<file path="src/rtl/multicycle_ctrl.sv">
// multicycle_ctrl -- main control FSM of the multi-cycle RV64I core.
//
// Sequences FETCH -> DECODE -> EXEC -> [MEM] -> [WB] over a single shared
// memory port with a req/ready handshake, and traps into a sticky FAULT
// state on an illegal opcode or a memory wait timeout.
//
// Parameters:
//   MEM_TIMEOUT  max cycles waiting for mem_ready in FETCH/MEM (0 = never)
//   TO_W         width of the wait counter, must hold MEM_TIMEOUT
//
// Optional build macro:
//   RETIRE_CNT_EN  when defined, retire_cnt counts pc_we pulses; otherwise
//                  retire_cnt is tied to zero and no counter is built.
//
// Ports:
//   clk, reset          rising-edge clock, synchronous active-high reset
//   opcode              IR[6:0], valid from DECODE onward
//   branch_taken        ALU compare result, valid in EXEC
//   mem_ready           memory accepts/returns this cycle
//   mem_req, mem_we     memory request / write (store)
//   addr_sel            memory address: 0 = PC, 1 = ALU result
//   ir_we, pc_we        instruction register / PC write strobes
//   pc_src              0 = PC+4, 1 = branch target
//   alu_src_imm, alu_op ALU operand B select and operation class
//   reg_we, mem_to_reg  register-file write and writeback source
//   fault               sticky illegal-opcode/timeout indicator
//   retire_cnt          retired-instruction count
module multicycle_ctrl #(
    parameter int MEM_TIMEOUT = 16,
    parameter int TO_W        = 5
) (
    input  logic        clk,
    input  logic        reset,
    input  logic [6:0]  opcode,
    input  logic        branch_taken,
    input  logic        mem_ready,
    output logic        mem_req,
    output logic        mem_we,
    output logic        addr_sel,
    output logic        ir_we,
    output logic        pc_we,
    output logic        pc_src,
    output logic        alu_src_imm,
    output logic [1:0]  alu_op,
    output logic        reg_we,
    output logic        mem_to_reg,
    output logic        fault,
    output logic [31:0] retire_cnt
);

    localparam logic [6:0] OPC_LOAD   = 7'b0000011;
    localparam logic [6:0] OPC_OPIMM  = 7'b0010011;
    localparam logic [6:0] OPC_STORE  = 7'b0100011;
    localparam logic [6:0] OPC_BRANCH = 7'b1100011;
    localparam logic [6:0] OPC_OP     = 7'b0110011;

    localparam logic [1:0] ALU_ADD   = 2'b00;
    localparam logic [1:0] ALU_SUB   = 2'b01;
    localparam logic [1:0] ALU_FUNCT = 2'b10;

    typedef enum logic [2:0] {
        S_FETCH  = 3'd0,
        S_DECODE = 3'd1,
        S_EXEC   = 3'd2,
        S_MEM    = 3'd3,
        S_WB     = 3'd4,
        S_FAULT  = 3'd5
    } state_t;

    state_t          state_q, state_d;
    logic [TO_W-1:0] wait_q, wait_d;
    logic            timeout_hit;

    logic is_load, is_opimm, is_store, is_branch, is_op, is_legal;

    // Unqualified strobes; reset gating is applied at the output ports.
    logic       mem_req_c, mem_we_c, addr_sel_c, ir_we_c, pc_we_c, pc_src_c;
    logic       alu_src_imm_c, reg_we_c, mem_to_reg_c, fault_c;
    logic [1:0] alu_op_c;

    always_comb begin
        is_load   = (opcode == OPC_LOAD);
        is_opimm  = (opcode == OPC_OPIMM);
        is_store  = (opcode == OPC_STORE);
        is_branch = (opcode == OPC_BRANCH);
        is_op     = (opcode == OPC_OP);
        is_legal  = is_load | is_opimm | is_store | is_branch | is_op;
    end

    // Timeout fires on the last permitted wait cycle; a ready arriving in
    // that same cycle is checked first in the FSM and therefore wins.
    generate
        if (MEM_TIMEOUT > 0) begin : g_timeout
            assign timeout_hit = (wait_q == TO_W'(MEM_TIMEOUT - 1));
        end else begin : g_no_timeout
            assign timeout_hit = 1'b0;
        end
    endgenerate

    always_comb begin
        state_d       = state_q;
        mem_req_c     = 1'b0;
        mem_we_c      = 1'b0;
        addr_sel_c    = 1'b0;
        ir_we_c       = 1'b0;
        pc_we_c       = 1'b0;
        pc_src_c      = 1'b0;
        alu_src_imm_c = 1'b0;
        alu_op_c      = ALU_ADD;
        reg_we_c      = 1'b0;
        mem_to_reg_c  = 1'b0;
        fault_c       = 1'b0;

        case (state_q)
            S_FETCH: begin
                mem_req_c = 1'b1;
                ir_we_c   = mem_ready;
                if (mem_ready)        state_d = S_DECODE;
                else if (timeout_hit) state_d = S_FAULT;
            end
            S_DECODE: begin
                state_d = is_legal ? S_EXEC : S_FAULT;
            end
            S_EXEC: begin
                alu_src_imm_c = is_load | is_opimm | is_store;
                if (is_load | is_store) alu_op_c = ALU_ADD;
                else if (is_branch)     alu_op_c = ALU_SUB;
                else                    alu_op_c = ALU_FUNCT;

                if (is_branch) begin
                    pc_we_c  = 1'b1;
                    pc_src_c = branch_taken;
                    state_d  = S_FETCH;
                end else if (is_load | is_store) begin
                    state_d = S_MEM;
                end else if (is_op | is_opimm) begin
                    state_d = S_WB;
                end else begin
                    // IR is stable after DECODE, so this only guards
                    // against a corrupted instruction register.
                    state_d = S_FAULT;
                end
            end
            S_MEM: begin
                mem_req_c     = 1'b1;
                addr_sel_c    = 1'b1;
                mem_we_c      = is_store;
                alu_src_imm_c = 1'b1;
                alu_op_c      = ALU_ADD;
                if (mem_ready) begin
                    if (is_store) begin
                        pc_we_c = 1'b1;
                        state_d = S_FETCH;
                    end else begin
                        state_d = S_WB;
                    end
                end else if (timeout_hit) begin
                    state_d = S_FAULT;
                end
            end
            S_WB: begin
                reg_we_c     = 1'b1;
                mem_to_reg_c = is_load;
                pc_we_c      = 1'b1;
                state_d      = S_FETCH;
            end
            S_FAULT: begin
                fault_c = 1'b1;
            end
            default: begin
                state_d = S_FAULT;
            end
        endcase
    end

    // Wait counter: counts stalled memory cycles, restarts on every
    // state change.
    always_comb begin
        if (state_d != state_q) begin
            wait_d = '0;
        end else if (((state_q == S_FETCH) || (state_q == S_MEM)) && !mem_ready) begin
            wait_d = wait_q + 1'b1;
        end else begin
            wait_d = wait_q;
        end
    end

    always_ff @(posedge clk) begin
        if (reset) begin
            state_q <= S_FETCH;
            wait_q  <= '0;
        end else begin
            state_q <= state_d;
            wait_q  <= wait_d;
        end
    end

    // All outputs, including the combinational strobes, read zero while
    // reset is held.
    assign mem_req     = mem_req_c     & ~reset;
    assign mem_we      = mem_we_c      & ~reset;
    assign addr_sel    = addr_sel_c    & ~reset;
    assign ir_we       = ir_we_c       & ~reset;
    assign pc_we       = pc_we_c       & ~reset;
    assign pc_src      = pc_src_c      & ~reset;
    assign alu_src_imm = alu_src_imm_c & ~reset;
    assign alu_op      = reset ? 2'b00 : alu_op_c;
    assign reg_we      = reg_we_c      & ~reset;
    assign mem_to_reg  = mem_to_reg_c  & ~reset;
    assign fault       = fault_c       & ~reset;

`ifdef RETIRE_CNT_EN
    // Counts pc_we pulses; FAULT never pulses pc_we, so the count freezes
    // there. Wraps naturally at 2^32.
    logic [31:0] retire_q, retire_d;

    always_comb begin
        retire_d = pc_we_c ? (retire_q + 32'd1) : retire_q;
    end

    always_ff @(posedge clk) begin
        if (reset) retire_q <= '0;
        else       retire_q <= retire_d;
    end

    assign retire_cnt = reset ? 32'd0 : retire_q;
`else
    assign retire_cnt = 32'd0;
`endif

endmodule

</file>
<file path="config.mk">
export PLATFORM = ihp-sg13g2
export DESIGN_NAME = multicycle_ctrl
export DESIGN_NICKNAME = d
export VERILOG_FILES = /design/src/rtl/multicycle_ctrl.sv
export SDC_FILE = /design/constraint.sdc
export NUM_CORES = 1
export LEC_CHECK = 0
export BUFFER_PORTS_ARGS = -buffer_cell sg13g2_buf_2
export CAP_MARGIN = 20
export CORE_AREA = 20 20 83 86
export CTS_BUF_LIST = sg13g2_buf_2
export CTS_CLUSTER_DIAMETER = 60
export DETAILED_ROUTE_END_ITERATION = 7
export DIE_AREA = 0 0 103 106
export PLACE_DENSITY = 0.68
export SLEW_MARGIN = 10
export SYNTH_ARGS = -nofsm -noshare
export SYNTH_HDL_FRONTEND = slang
export SYNTH_SLANG_ARGS = --single-unit
</file>
<file path="constraint.sdc">
create_clock -name clk -period 1.3 [get_ports clk]
set_input_delay 0.065 -clock clk [delete_from_list [all_inputs] [get_ports clk]]
set_output_delay 0.065 -clock clk [all_outputs]
set_load 0.02 [all_outputs]
</file>
# After elaboration in Yosys (flattened, before gate mapping)
# Index checks and enable logic that the tools add are counted.
[word_totals]
output_inout_bits = 44
inputBits = 11
regBits = 8
wordCells = 65
[classes]
eq_ne = 12
n_mux = 27
n_reduce_logical = 6
bitwise = 17
add_sub_neg = 1
[op_table]
columns = ["op", "n"]
rows = [
  ["3-bit two-way mux", 7],
  ["3-bit case mux with 6 select lines", 1],
  ["7-bit by 6-bit == test with 1-bit output, second input constant", 2],
  ["1-bit two-way mux", 13],
  ["1-bit AND", 10],
  ["2-bit two-way mux", 4],
  ["7-bit by 2-bit == test with 1-bit output, second input constant", 1],
  ["7-bit by 5-bit == test with 1-bit output, second input constant", 1],
  ["7-bit == test, second input constant", 1],
  ["3-bit by 2-bit == test with 1-bit output, second input constant", 2],
  ["3-bit == test, second input constant", 2],
  ["1-bit OR", 6],
  ["5-bit by 1-bit adder with 5-bit output, second input constant", 1],
  ["5-bit by 4-bit == test with 1-bit output, second input constant", 1],
  ["2-bit OR reduction", 2],
  ["3-bit by 1-bit == test with 1-bit output, second input constant", 1],
  ["3-bit logical NOT", 1],
  ["3-bit != test", 1],
  ["1-bit case mux with 3 select lines", 1],
  ["1-bit case mux with 2 select lines", 1],
  ["1-bit logical AND", 1],
  ["1-bit logical NOT", 1],
  ["1-bit logical OR", 1],
  ["1-bit NOT", 1],
]

# Logic depth before layout (Yosys ltp)
# Gate-level depths: netlist of run 1.
[depth]
ltp_word = 9
mapped_depth = 7
mapped_depth_nobuf = 6

# Worst setup path before layout of run 1
# Ideal clock, no wire load.
[synth_path]
path_kind = "register -> output"
startpoint = "register state_q[2]"
endpoint = "output pc_src"
required_time_ns = 1.235
path_stages_with_launch = 6
arrival_ns = 1.111
setup_slack_ns = 0.124
cell_sequence = "dfrbpq_1 buf_2 nand2b_1 or2_1 nor4_1 and2_1"
[synth_between]
elab_chain_len = 3
[synth_lines]
columns = ["item", "line_no", "source"]
rows = [
  ["start, declared", "70", "state_t state_q, state_d;"],
  ["start signal, assigned", "193", "state_q <= state_d;"],
  ["3-bit by 2-bit == test with 1-bit output", "114", "case (state_q)"],
  ["1-bit two-way mux", "114", ""],
  ["1-bit AND", "205", "assign pc_src = pc_src_c & ~reset;"],
  ["end, declared", "42", "output logic pc_src,"],
]
# No other way between the ends.

# Worst setup path in the final report of run 1
[layout_path]
startpoint = "register state_q[0]"
endpoint = "output pc_we"
[layout_between]
elab_chain_len = 3
word_cells_on_any_way = 5
cone_classes = "eq/ne (3); mux (1); bitwise (1)"
[layout_lines]
columns = ["item", "line_no", "source"]
rows = [
  ["3-bit == test / 3-bit by 2-bit == test with 1-bit output (equally long branches)", "114", ""],
  ["1-bit case mux with 3 select lines (*)", "114", ""],
  ["1-bit AND (*)", "204", "assign pc_we = pc_we_c & ~reset;"],
  ["end, declared", "41", "output logic pc_we,"],
]
# Mark *: on every way between the ends. The rest lies on a longest branch, timed or not.

==> flow_metrics.env, run 1 <==
export IMPL_status="finished, final reports clean"
export IMPL_fmax_mhz=833
export IMPL_netSwitchingFraction_pct=28.2
export IMPL_clock_path_buffers=2
export IMPL_maxSlewViolCount=0
export IMPL_cp_max_fo=7
export IMPL_post_route_drc_count=0
export IMPL_first_global_vias=885
export IMPL_diodes=0
export IMPL_synthTopCellsByArea="dfrbpq_1 (27%), buf_1 (16%), nor2_1 (6.5%), o21ai_1 (6.2%), nand2_1 (6.0%)"
export IMPL_path_class="flop to output pin"
export IMPL_rrSetupSlack_ps=190
export IMPL_peakVddDrop_mv=3.68
export IMPL_maxCapViolations=0
export IMPL_syn_cell_area_um2=1460
export IMPL_core_um2=3770
export IMPL_cts_buffers=3
export IMPL_p_int_uw=431
export IMPL_ioPinCount=55
export IMPL_yosys_warnings=1
export IMPL_dp_cells=159
export IMPL_dp_slack_ps=142
export IMPL_first_pass_iters=4
export IMPL_start_kind="flop"
export IMPL_layout_commonest_cell="tielo"
export IMPL_p_comb_share_pct=24.6
export IMPL_rsz0062_at_grt="no"
export IMPL_cts_sinks=8
export IMPL_worstMarginPinSlew_ps=186
export IMPL_slowest_stage="dfrbpq_1"
export IMPL_initial_core_util_pct=38.6
export IMPL_track_usage_pct=4.95
export IMPL_p_total_uw=601
export IMPL_metal3_usage_pct=8.13
export IMPL_tns_ps=0
export IMPL_busiest_layer="Metal2"
export IMPL_cts_root_buf="buf_2"
export IMPL_via_count=826
export IMPL_hold_violations=0
export IMPL_io_buffers=22
export IMPL_cp_arrival_ps=1140
export IMPL_cp_required_ps=1240
export IMPL_yosysSeqAreaShare_pct=26.9
export IMPL_vias_per_cell=5.04
export IMPL_routed_wl_um=3760
export IMPL_yosysUniqueCellTypes=30
export IMPL_clkPwrFrac_pct=17.4
export IMPL_gr_total_overflow=0
export IMPL_gr_usage_metal2_pct=11.9
export IMPL_clock_latency_ps=160
export IMPL_die_w_um=103
export IMPL_power_leakage_nw=130
export IMPL_htreeDepth=1
export IMPL_utilization_pct=46.5
export IMPL_finalSetupViolations=0
export IMPL_wl_per_cell_um=22.9
export IMPL_grt_pass1_wl_um=5730
export IMPL_final_net_count=177
export IMPL_fin_crit_sh_pct=92.4
export IMPL_period_minus_slack_ps=1200
export IMPL_powerDensity_nw_per_um2=343
export IMPL_most_common_layout_cells="tielo (32), buf_2 (26), nor2_1 (13)"
export IMPL_antenna_found_initial=0
export IMPL_final_area_um2=1750
export IMPL_path_clk_slew_ps=60
export IMPL_drtIter0Drc=74
export IMPL_fp_dieArea_um2=10900
export IMPL_place_congestion=0.587
export IMPL_avgSynthCellArea_um2=11.3
export IMPL_ant_nets=0
export IMPL_synth_top_area_share_pct=26.9
export IMPL_slowest_delay_ps=210
export IMPL_fin_ws_ps=99.2
export IMPL_finalClockSkew_ps=10.1
export IMPL_netSwitchingPower_uw=170
export IMPL_synth_seq_cells=8
export IMPL_place_area_um2=1690
export IMPL_synth_area_leader_cell="dfrbpq_1"
export IMPL_holdWs_ps=51.0
export IMPL_hold_buffers=0
export IMPL_die_h_um=106
export IMPL_syn_inst=129
export IMPL_hold_class="input pin to flop"
export IMPL_drive_gt1_share_pct=19.5
export IMPL_tap_cell_count=0
export IMPL_cp_end_kind="output pin"
export IMPL_relSlewSlack_pct=92.6
export IMPL_cts_tree="built"
export IMPL_final_cells=164
export IMPL_hpwl_um=3170
export IMPL_grt_max_degree=9
export IMPL_pwr_share_seq_pct=58.1
export IMPL_drv_fanout=0
export IMPL_rows=16
export IMPL_grtUsagemetal4_pct=0.414
export IMPL_cp_cell_sequence="buf_1 > inv_2 > nor2_1 > and4_1 > nand2_1 > nand3b_1 > buf_2"
export IMPL_area_growth_pct=20.6
logic make-up (layout without fill, tap and decap cells):
| logic type | after synthesis | in the layout | share of synthesized area, % |
|---|---|---|---|
| AOI/OAI and AO/OA | 19 | 19 | 12.6 |
| xor gates and xnor gates | 5 | 5 | 4.99 |
| buffers and inverters | 43 | 40 | 21.7 |
| DFF | 8 | 8 | 26.9 |
| other | 2 | 40 | 0.998 |
| and+or+nand+nor | 52 | 52 | 32.8 |
registers in the layout, indices dropped and copies added, names as in the netlist:
name,flops
wait_q,5
state_q,3
power by group through the flow:
stage | registers, mW | clock network (mW) | logic, mW
3_3_place_gp | 0.353 | 0 | 0.134
5_1_grt | 0.349 | 0.116 | 0.164
6_report | 0.349 | 0.104 | 0.148
2_1_floorplan | 0.350 | 0 | 0.127
4_1_cts | 0.348 | 0.108 | 0.138
3_5_place_dp | 0.353 | 0 | 0.136
area by class of cell:
type                            instances  area [um2]
Sequential cell                         8         396
Inverter                                8        45.4
Tie cell                               40         290
Timing Repair Buffer                   29         252
Fill cell                             243        2020
Clock buffer                            3        27.2
Multi-Input combinational cell         76         744
repair_timing:
action,4_1_cts,5_1_grt
setup buffers,0,2
setup endpoints to repair,0,5
gates resized for setup,0,4
layer usage:
metal | vias to the layer above | wire, um
Metal5 | - | 33
Metal2 | 360 | 1810
Metal3 | 33 | 1750
Metal1 | 431 | -
Metal4 | 2 | 160
synthesized netlist by cell type:
library cell	instances
xor2_1	3
nand3_1	2
buf_2	1
nor2b_1	3
tiehi	1
and2_1	3
nor2_1	13
xnor2_1	2
a22oi_1	1
nor4_1	4
and4_1	1
a221oi_1	1
or4_1	1
nor2_2	1
tielo	1
nor4_2	1
and3_1	2
inv_1	8
nand4_1	2
buf_1	33
or2_1	1
nand3b_1	2
a21o_1	1
nor3_1	2
a21oi_1	6
buf_8	1
nand2_1	12
dfrbpq_1	8
o21ai_1	10
nand2b_1	2
critical path, delay by kind of cell, from the launching register on:
family | cells | cell delay, ps
AND/OR/NAND/NOR | 4 | 380
buffers and inverters | 3 | 370
flip-flops | 1 | 210
final timing paths:
path,startpoint,endpoint,depth (start not counted)
setup reg to reg,wait_q[2],wait_q[0],6
hold / removal,reset,state_q[2],2
setup / recovery,state_q[0],pc_we,7
hold reg to reg,state_q[2],state_q[1],1
Note: power is estimated with default switching activity, not from simulation.
==> inputs of run 2 (changes only) <==
Settings changed: BUFFER_PORTS_ARGS -buffer_cell sg13g2_buf_2 to not set, DONT_BUFFER_PORTS set to 1, PLACE_DENSITY 0.68 to not set.
==> flow_metrics.env, run 2 (synthesis results as in run 1) <==
export IMPL_hold_buffers=1
export IMPL_fillerInstances=243
export IMPL_grt_pass1_wl_um=5070
export IMPL_fp_dieArea_um2=10900
export IMPL_track_usage_pct=4.41
export IMPL_hold_class="input pin to flop"
export IMPL_grt_max_degree=9
export IMPL_path_class="flop to output pin"
export IMPL_rows=16
export IMPL_status="finished, final reports clean"
export IMPL_hold_violations=0
export IMPL_cts_root_buf="buf_2"
export IMPL_first_global_vias=718
export IMPL_drive_gt1_share_pct=3.42
export IMPL_tns_ps=0
export IMPL_ant_nets=0
export IMPL_post_cts_resized=0
export IMPL_largest_reg_flops=5
export IMPL_cp_arrival_ps=1110
export IMPL_core_um2=3770
export IMPL_start_kind="flop"
export IMPL_finalClockSkew_ps=9.10
export IMPL_cts_sinks=8
export IMPL_path_clk_slew_ps=50
export IMPL_area_growth_pct=8.23
export IMPL_post_route_drc_count=0
export IMPL_initial_core_util_pct=38.6
export IMPL_r2r_start="state_q[1]"
export IMPL_antenna_found_initial=0
export IMPL_regMostFlops="wait_q"
export IMPL_ioPinCount=55
export IMPL_finalSetupViolations=0
export IMPL_maxSlewViolCount=0
export IMPL_power_leakage_nw=140
export IMPL_period_minus_slack_ps=1170
export IMPL_rsz0062_at_grt="no"
export IMPL_utilization_pct=41.7
export IMPL_final_net_count=159
export IMPL_final_area_um2=1570
export IMPL_holdWs_ps=130
export IMPL_fmax_mhz=854
export IMPL_powerDensity_nw_per_um2=364
export IMPL_post_cts_setup_buffers=0
export IMPL_drtIter0Drc=83
export IMPL_htreeDepth=1
export IMPL_peakVddDrop_mv=2.59
export IMPL_tap_cell_count=0
export IMPL_cts_tree="built"
export IMPL_die_w_um=103
export IMPL_maxCapViolations=0
export IMPL_reg_top3="wait_q (5), state_q (3)"
export IMPL_place_area_um2=1530
export IMPL_hp_start="opcode[6]"
export IMPL_cp_startpoint="state_q[0]"
export IMPL_first_pass_iters=4
export IMPL_relSlewSlack_pct=87.4
export IMPL_place_congestion=0.573
export IMPL_cp_max_fo=6
export IMPL_cts_buffers=3
export IMPL_layout_commonest_cell="tielo"
export IMPL_vias_per_cell=5.16
export IMPL_worstMarginPinSlew_ps=316
export IMPL_routed_wl_um=3440
export IMPL_clock_path_buffers=2
export IMPL_clock_latency_ps=160
export IMPL_via_count=754
export IMPL_diodes=0
export IMPL_hpwl_um=2970
export IMPL_io_buffers=0
export IMPL_die_h_um=106
export IMPL_most_common_layout_cells="tielo (32), nor2_1 (13), nand2_1 (12)"
export IMPL_cp_required_ps=1240
export IMPL_fin_crit_sh_pct=90.1
export IMPL_gr_total_overflow=0
export IMPL_wl_per_cell_um=23.5
export IMPL_drv_fanout=0
export IMPL_cp_end_kind="output pin"
## run 2: changes by cell type in the layout (fill, tap and decap cells not counted), sizes merged
cell         delta
buf            -19
dlygate4sd3     +1
## run 2: stage by stage
stage / power [mW] / instances / setup WS [ps]
detailed placement: 0.469 / 142 / 197
global placement: 0.468 / 142 / 181
finish: 0.573 / 146 / 129
global route: 0.600 / 146 / 45.2
CTS: 0.570 / 146 / 114
floorplan: 0.477 / 167 / 124
## run 2: final timing paths
check | to | slack (ps) | cells after the start
setup / recovery | mem_to_reg | 130 | 5
hold / removal | state_q[1] | 130 | 3
setup reg to reg | wait_q[4] | 160 | 6
hold reg to reg | wait_q[4] | 340 | 2
## run 2: per-layer routing
| metal | wire [um] | global-route usage [%] | up-vias |
|---|---|---|---|
| Metal3 | 1500 | 6.71 | 26 |
| Metal4 | 138 | 0 | 0 |
| Metal5 | 0 | 0 | - |
| Metal1 | - | - | 395 |
| Metal2 | 1800 | 11.7 | 333 |
## run 2: cell type report
type / instances / area [um2] / area share (%)
clock buffers: 3 / 27.2 / 1.73
inverters: 8 / 43.5 / 2.76
multi-input cells: 76 / 733 / 46.5
flip-flops and latches: 8 / 392 / 24.9
tie cells: 40 / 290 / 18.4
repair buffers: 11 / 88.9 / 5.65
## run 2: power breakdown
group	internal (mW)	switching (mW)
sequential	0.343	0.00614
combinational	0.0314	0.0935
clock	0.0457	0.0539
## run 2: critical path, cell delays in order (launching register included)
cell and delay [ps]:
dfrbpq_1 210, buf_1 140, nor2_1 120, nand3b_1 170, nor4_1 160, buf_1 160
==> inputs of run 3 (changes only) <==
==> constraint.sdc (replaced) <==
create_clock -name clk -period 1.3 [get_ports clk]
set_input_delay 0.325 -clock clk [delete_from_list [all_inputs] [get_ports clk]]
set_output_delay 0.325 -clock clk [all_outputs]
set_load 0.02 [all_outputs]
==> flow_metrics.env, run 3 (synthesis results as in run 1) <==
export IMPL_post_route_drc_count=0
export IMPL_finalSetupViolations=1
export IMPL_status="complete, but fails checks"
export IMPL_worstSetupEndpoint="mem_to_reg"
export IMPL_gr_total_overflow=0
export IMPL_fillerInstances=253
export IMPL_die_w_um=103
export IMPL_cp_end_kind="output pin"
export IMPL_metal2Wirelength_um=1630
export IMPL_rows=16
export IMPL_drv_fanout=0
export IMPL_finalClockSkew_ps=7.04
export IMPL_ant_nets=0
export IMPL_drtIter0Drc=43
export IMPL_drive_gt1_share_pct=14.7
export IMPL_die_h_um=106
export IMPL_fp_dieArea_um2=10900
export IMPL_metal3_usage_pct=7.93
export IMPL_track_usage_pct=4.35
export IMPL_maxCapViolations=0
export IMPL_first_pass_iters=4
export IMPL_io_buffers=0
export IMPL_cts_root_buf="buf_2"
export IMPL_reg_top3="wait_q (5), state_q (3)"
export IMPL_r2r_end="wait_q[4]"
export IMPL_dr_wl_metal4_um=64
export IMPL_cp_cell_sequence="buf_1 > nand3b_1 > nor4_1 > buf_1"
export IMPL_relSlewSlack_pct=90.5
export IMPL_grtUsagemetal4_pct=0
export IMPL_final_net_count=169
export IMPL_cp_startpoint="state_q[2]"
export IMPL_hpwl_um=2850
export IMPL_period_minus_slack_ps=1300
export IMPL_cp_max_fo=8
export IMPL_cts_sinks=8
export IMPL_slowest_delay_ps=190
export IMPL_grt_pass1_wl_um=5160
export IMPL_htreeDepth=1
export IMPL_cp_arrival_ps=980
export IMPL_antenna_found_initial=0
export IMPL_start_kind="flop"
export IMPL_clock_path_buffers=2
export IMPL_cts_buffers=3
export IMPL_rrSetupSlack_ps=80
export IMPL_core_um2=3770
export IMPL_power_leakage_nw=131
export IMPL_routed_wl_um=3470
export IMPL_largest_reg_flops=5
export IMPL_hold_class="input pin to flop"
export IMPL_ioPinCount=55
export IMPL_final_cells=156
export IMPL_path_class="flop to output pin"
export IMPL_fin_ws_ps=-3.15
export IMPL_powerDensity_nw_per_um2=340
export IMPL_path_clk_slew_ps=60
export IMPL_peakVddDrop_mv=1.11
export IMPL_crit_cells=4
export IMPL_crit_buf_inv=2
export IMPL_slowest_stage="dfrbpq_1"
export IMPL_fin_crit_sh_pct=100
export IMPL_tns_ps=-3.15
export IMPL_utilization_pct=45.2
export IMPL_cp_common_cell="buf_1"
export IMPL_layout_commonest_cell="tielo"
export IMPL_hold_violations=0
export IMPL_gr_usage_metal2_pct=9.70
export IMPL_maxSlewViolCount=0
export IMPL_via_count=788
export IMPL_cp_required_ps=980
export IMPL_rsz0062_at_grt="yes"
export IMPL_violations="negative setup slack"
export IMPL_grt_max_degree=11
export IMPL_fmax_mhz=767
export IMPL_wl_per_cell_um=22.2
export IMPL_tap_cell_count=0
export IMPL_hold_buffers=0
export IMPL_place_congestion=0.584
export IMPL_clock_latency_ps=160
export IMPL_diodes=0
export IMPL_cp_top_family="buffers and inverters"
export IMPL_metal3WireLength_um=1770
export IMPL_initial_core_util_pct=38.6
export IMPL_worstMarginPinSlew_ps=239
export IMPL_most_common_layout_cells="tielo (32), buf_1 (14), nor2_1 (12)"
export IMPL_dp_cells=147
export IMPL_rr_worst_depth=8
export IMPL_dp_slack_ps=23.6
export IMPL_first_global_vias=834
export IMPL_busiest_layer="Metal2"
export IMPL_holdWs_ps=217
export IMPL_cts_tree="built"
export IMPL_regMostFlops="wait_q"
export IMPL_area_growth_pct=17.2
export IMPL_vias_per_cell=5.05
export IMPL_r2r_start="state_q[1]"
## run 3: worst min-delay path by stage
stage	cells after the start	to	slack (ps)	start
2_1_floorplan	2	wait_q[4]	310	wait_q[4]
3_3_place_gp	2	wait_q[4]	330	wait_q[4]
3_5_place_dp	2	wait_q[4]	340	wait_q[4]
4_1_cts	1	state_q[2]	220	reset
5_1_grt	1	state_q[0]	210	reset
6_report	1	state_q[2]	220	reset
## run 3: stage by stage
step / instance area [um2] / power, mW
floorplan: 1760 / 0.479
global route: 1710 / 0.603
detailed placement: 1590 / 0.470
global placement: 1590 / 0.470
CTS: 1660 / 0.569
finish: 1710 / 0.580
## run 3: per-layer routing
layer / vias up / share of wire [%]
Metal2: 359 / 47
Metal3: 14 / 51
Metal4: 0 / 1.8
Metal5: - / 0
Metal1: 415 / -
## run 3: what timing repair did
item,4_1_cts,5_1_grt
pin swaps,3,6
setup buffers,5,1
endpoints found under the setup margin,4,9
gates resized for setup,1,10
gates cloned,0,0
## run 3: area by class of cell
cell class              count  area [um2]  share of cell area, %
inverters                   8        45.4                   2.66
tie cells                  40         290                   17.0
multi-input cells          76         784                   46.0
clock buffers               3        27.2                   1.60
repair buffers             21         165                   9.68
flip-flops and latches      8         394                   23.1
## run 3: worst reg2reg max path: stages, from the launching register on
cell and delay, ps:
dfrbpq_2 200, buf_2 80, buf_1 100, nor2b_2 120, nor4_2 170, and3_1 170, nand3_1 100, xor2_1 120
nor2_1 60
## run 3: power by group
part	total (mW)	switching [mW]	internal, mW
sequential	0.349	0.00665	0.343
clock	0.101	0.0551	0.0457
combinational	0.130	0.0952	0.0344
total	0.580	0.157	0.423
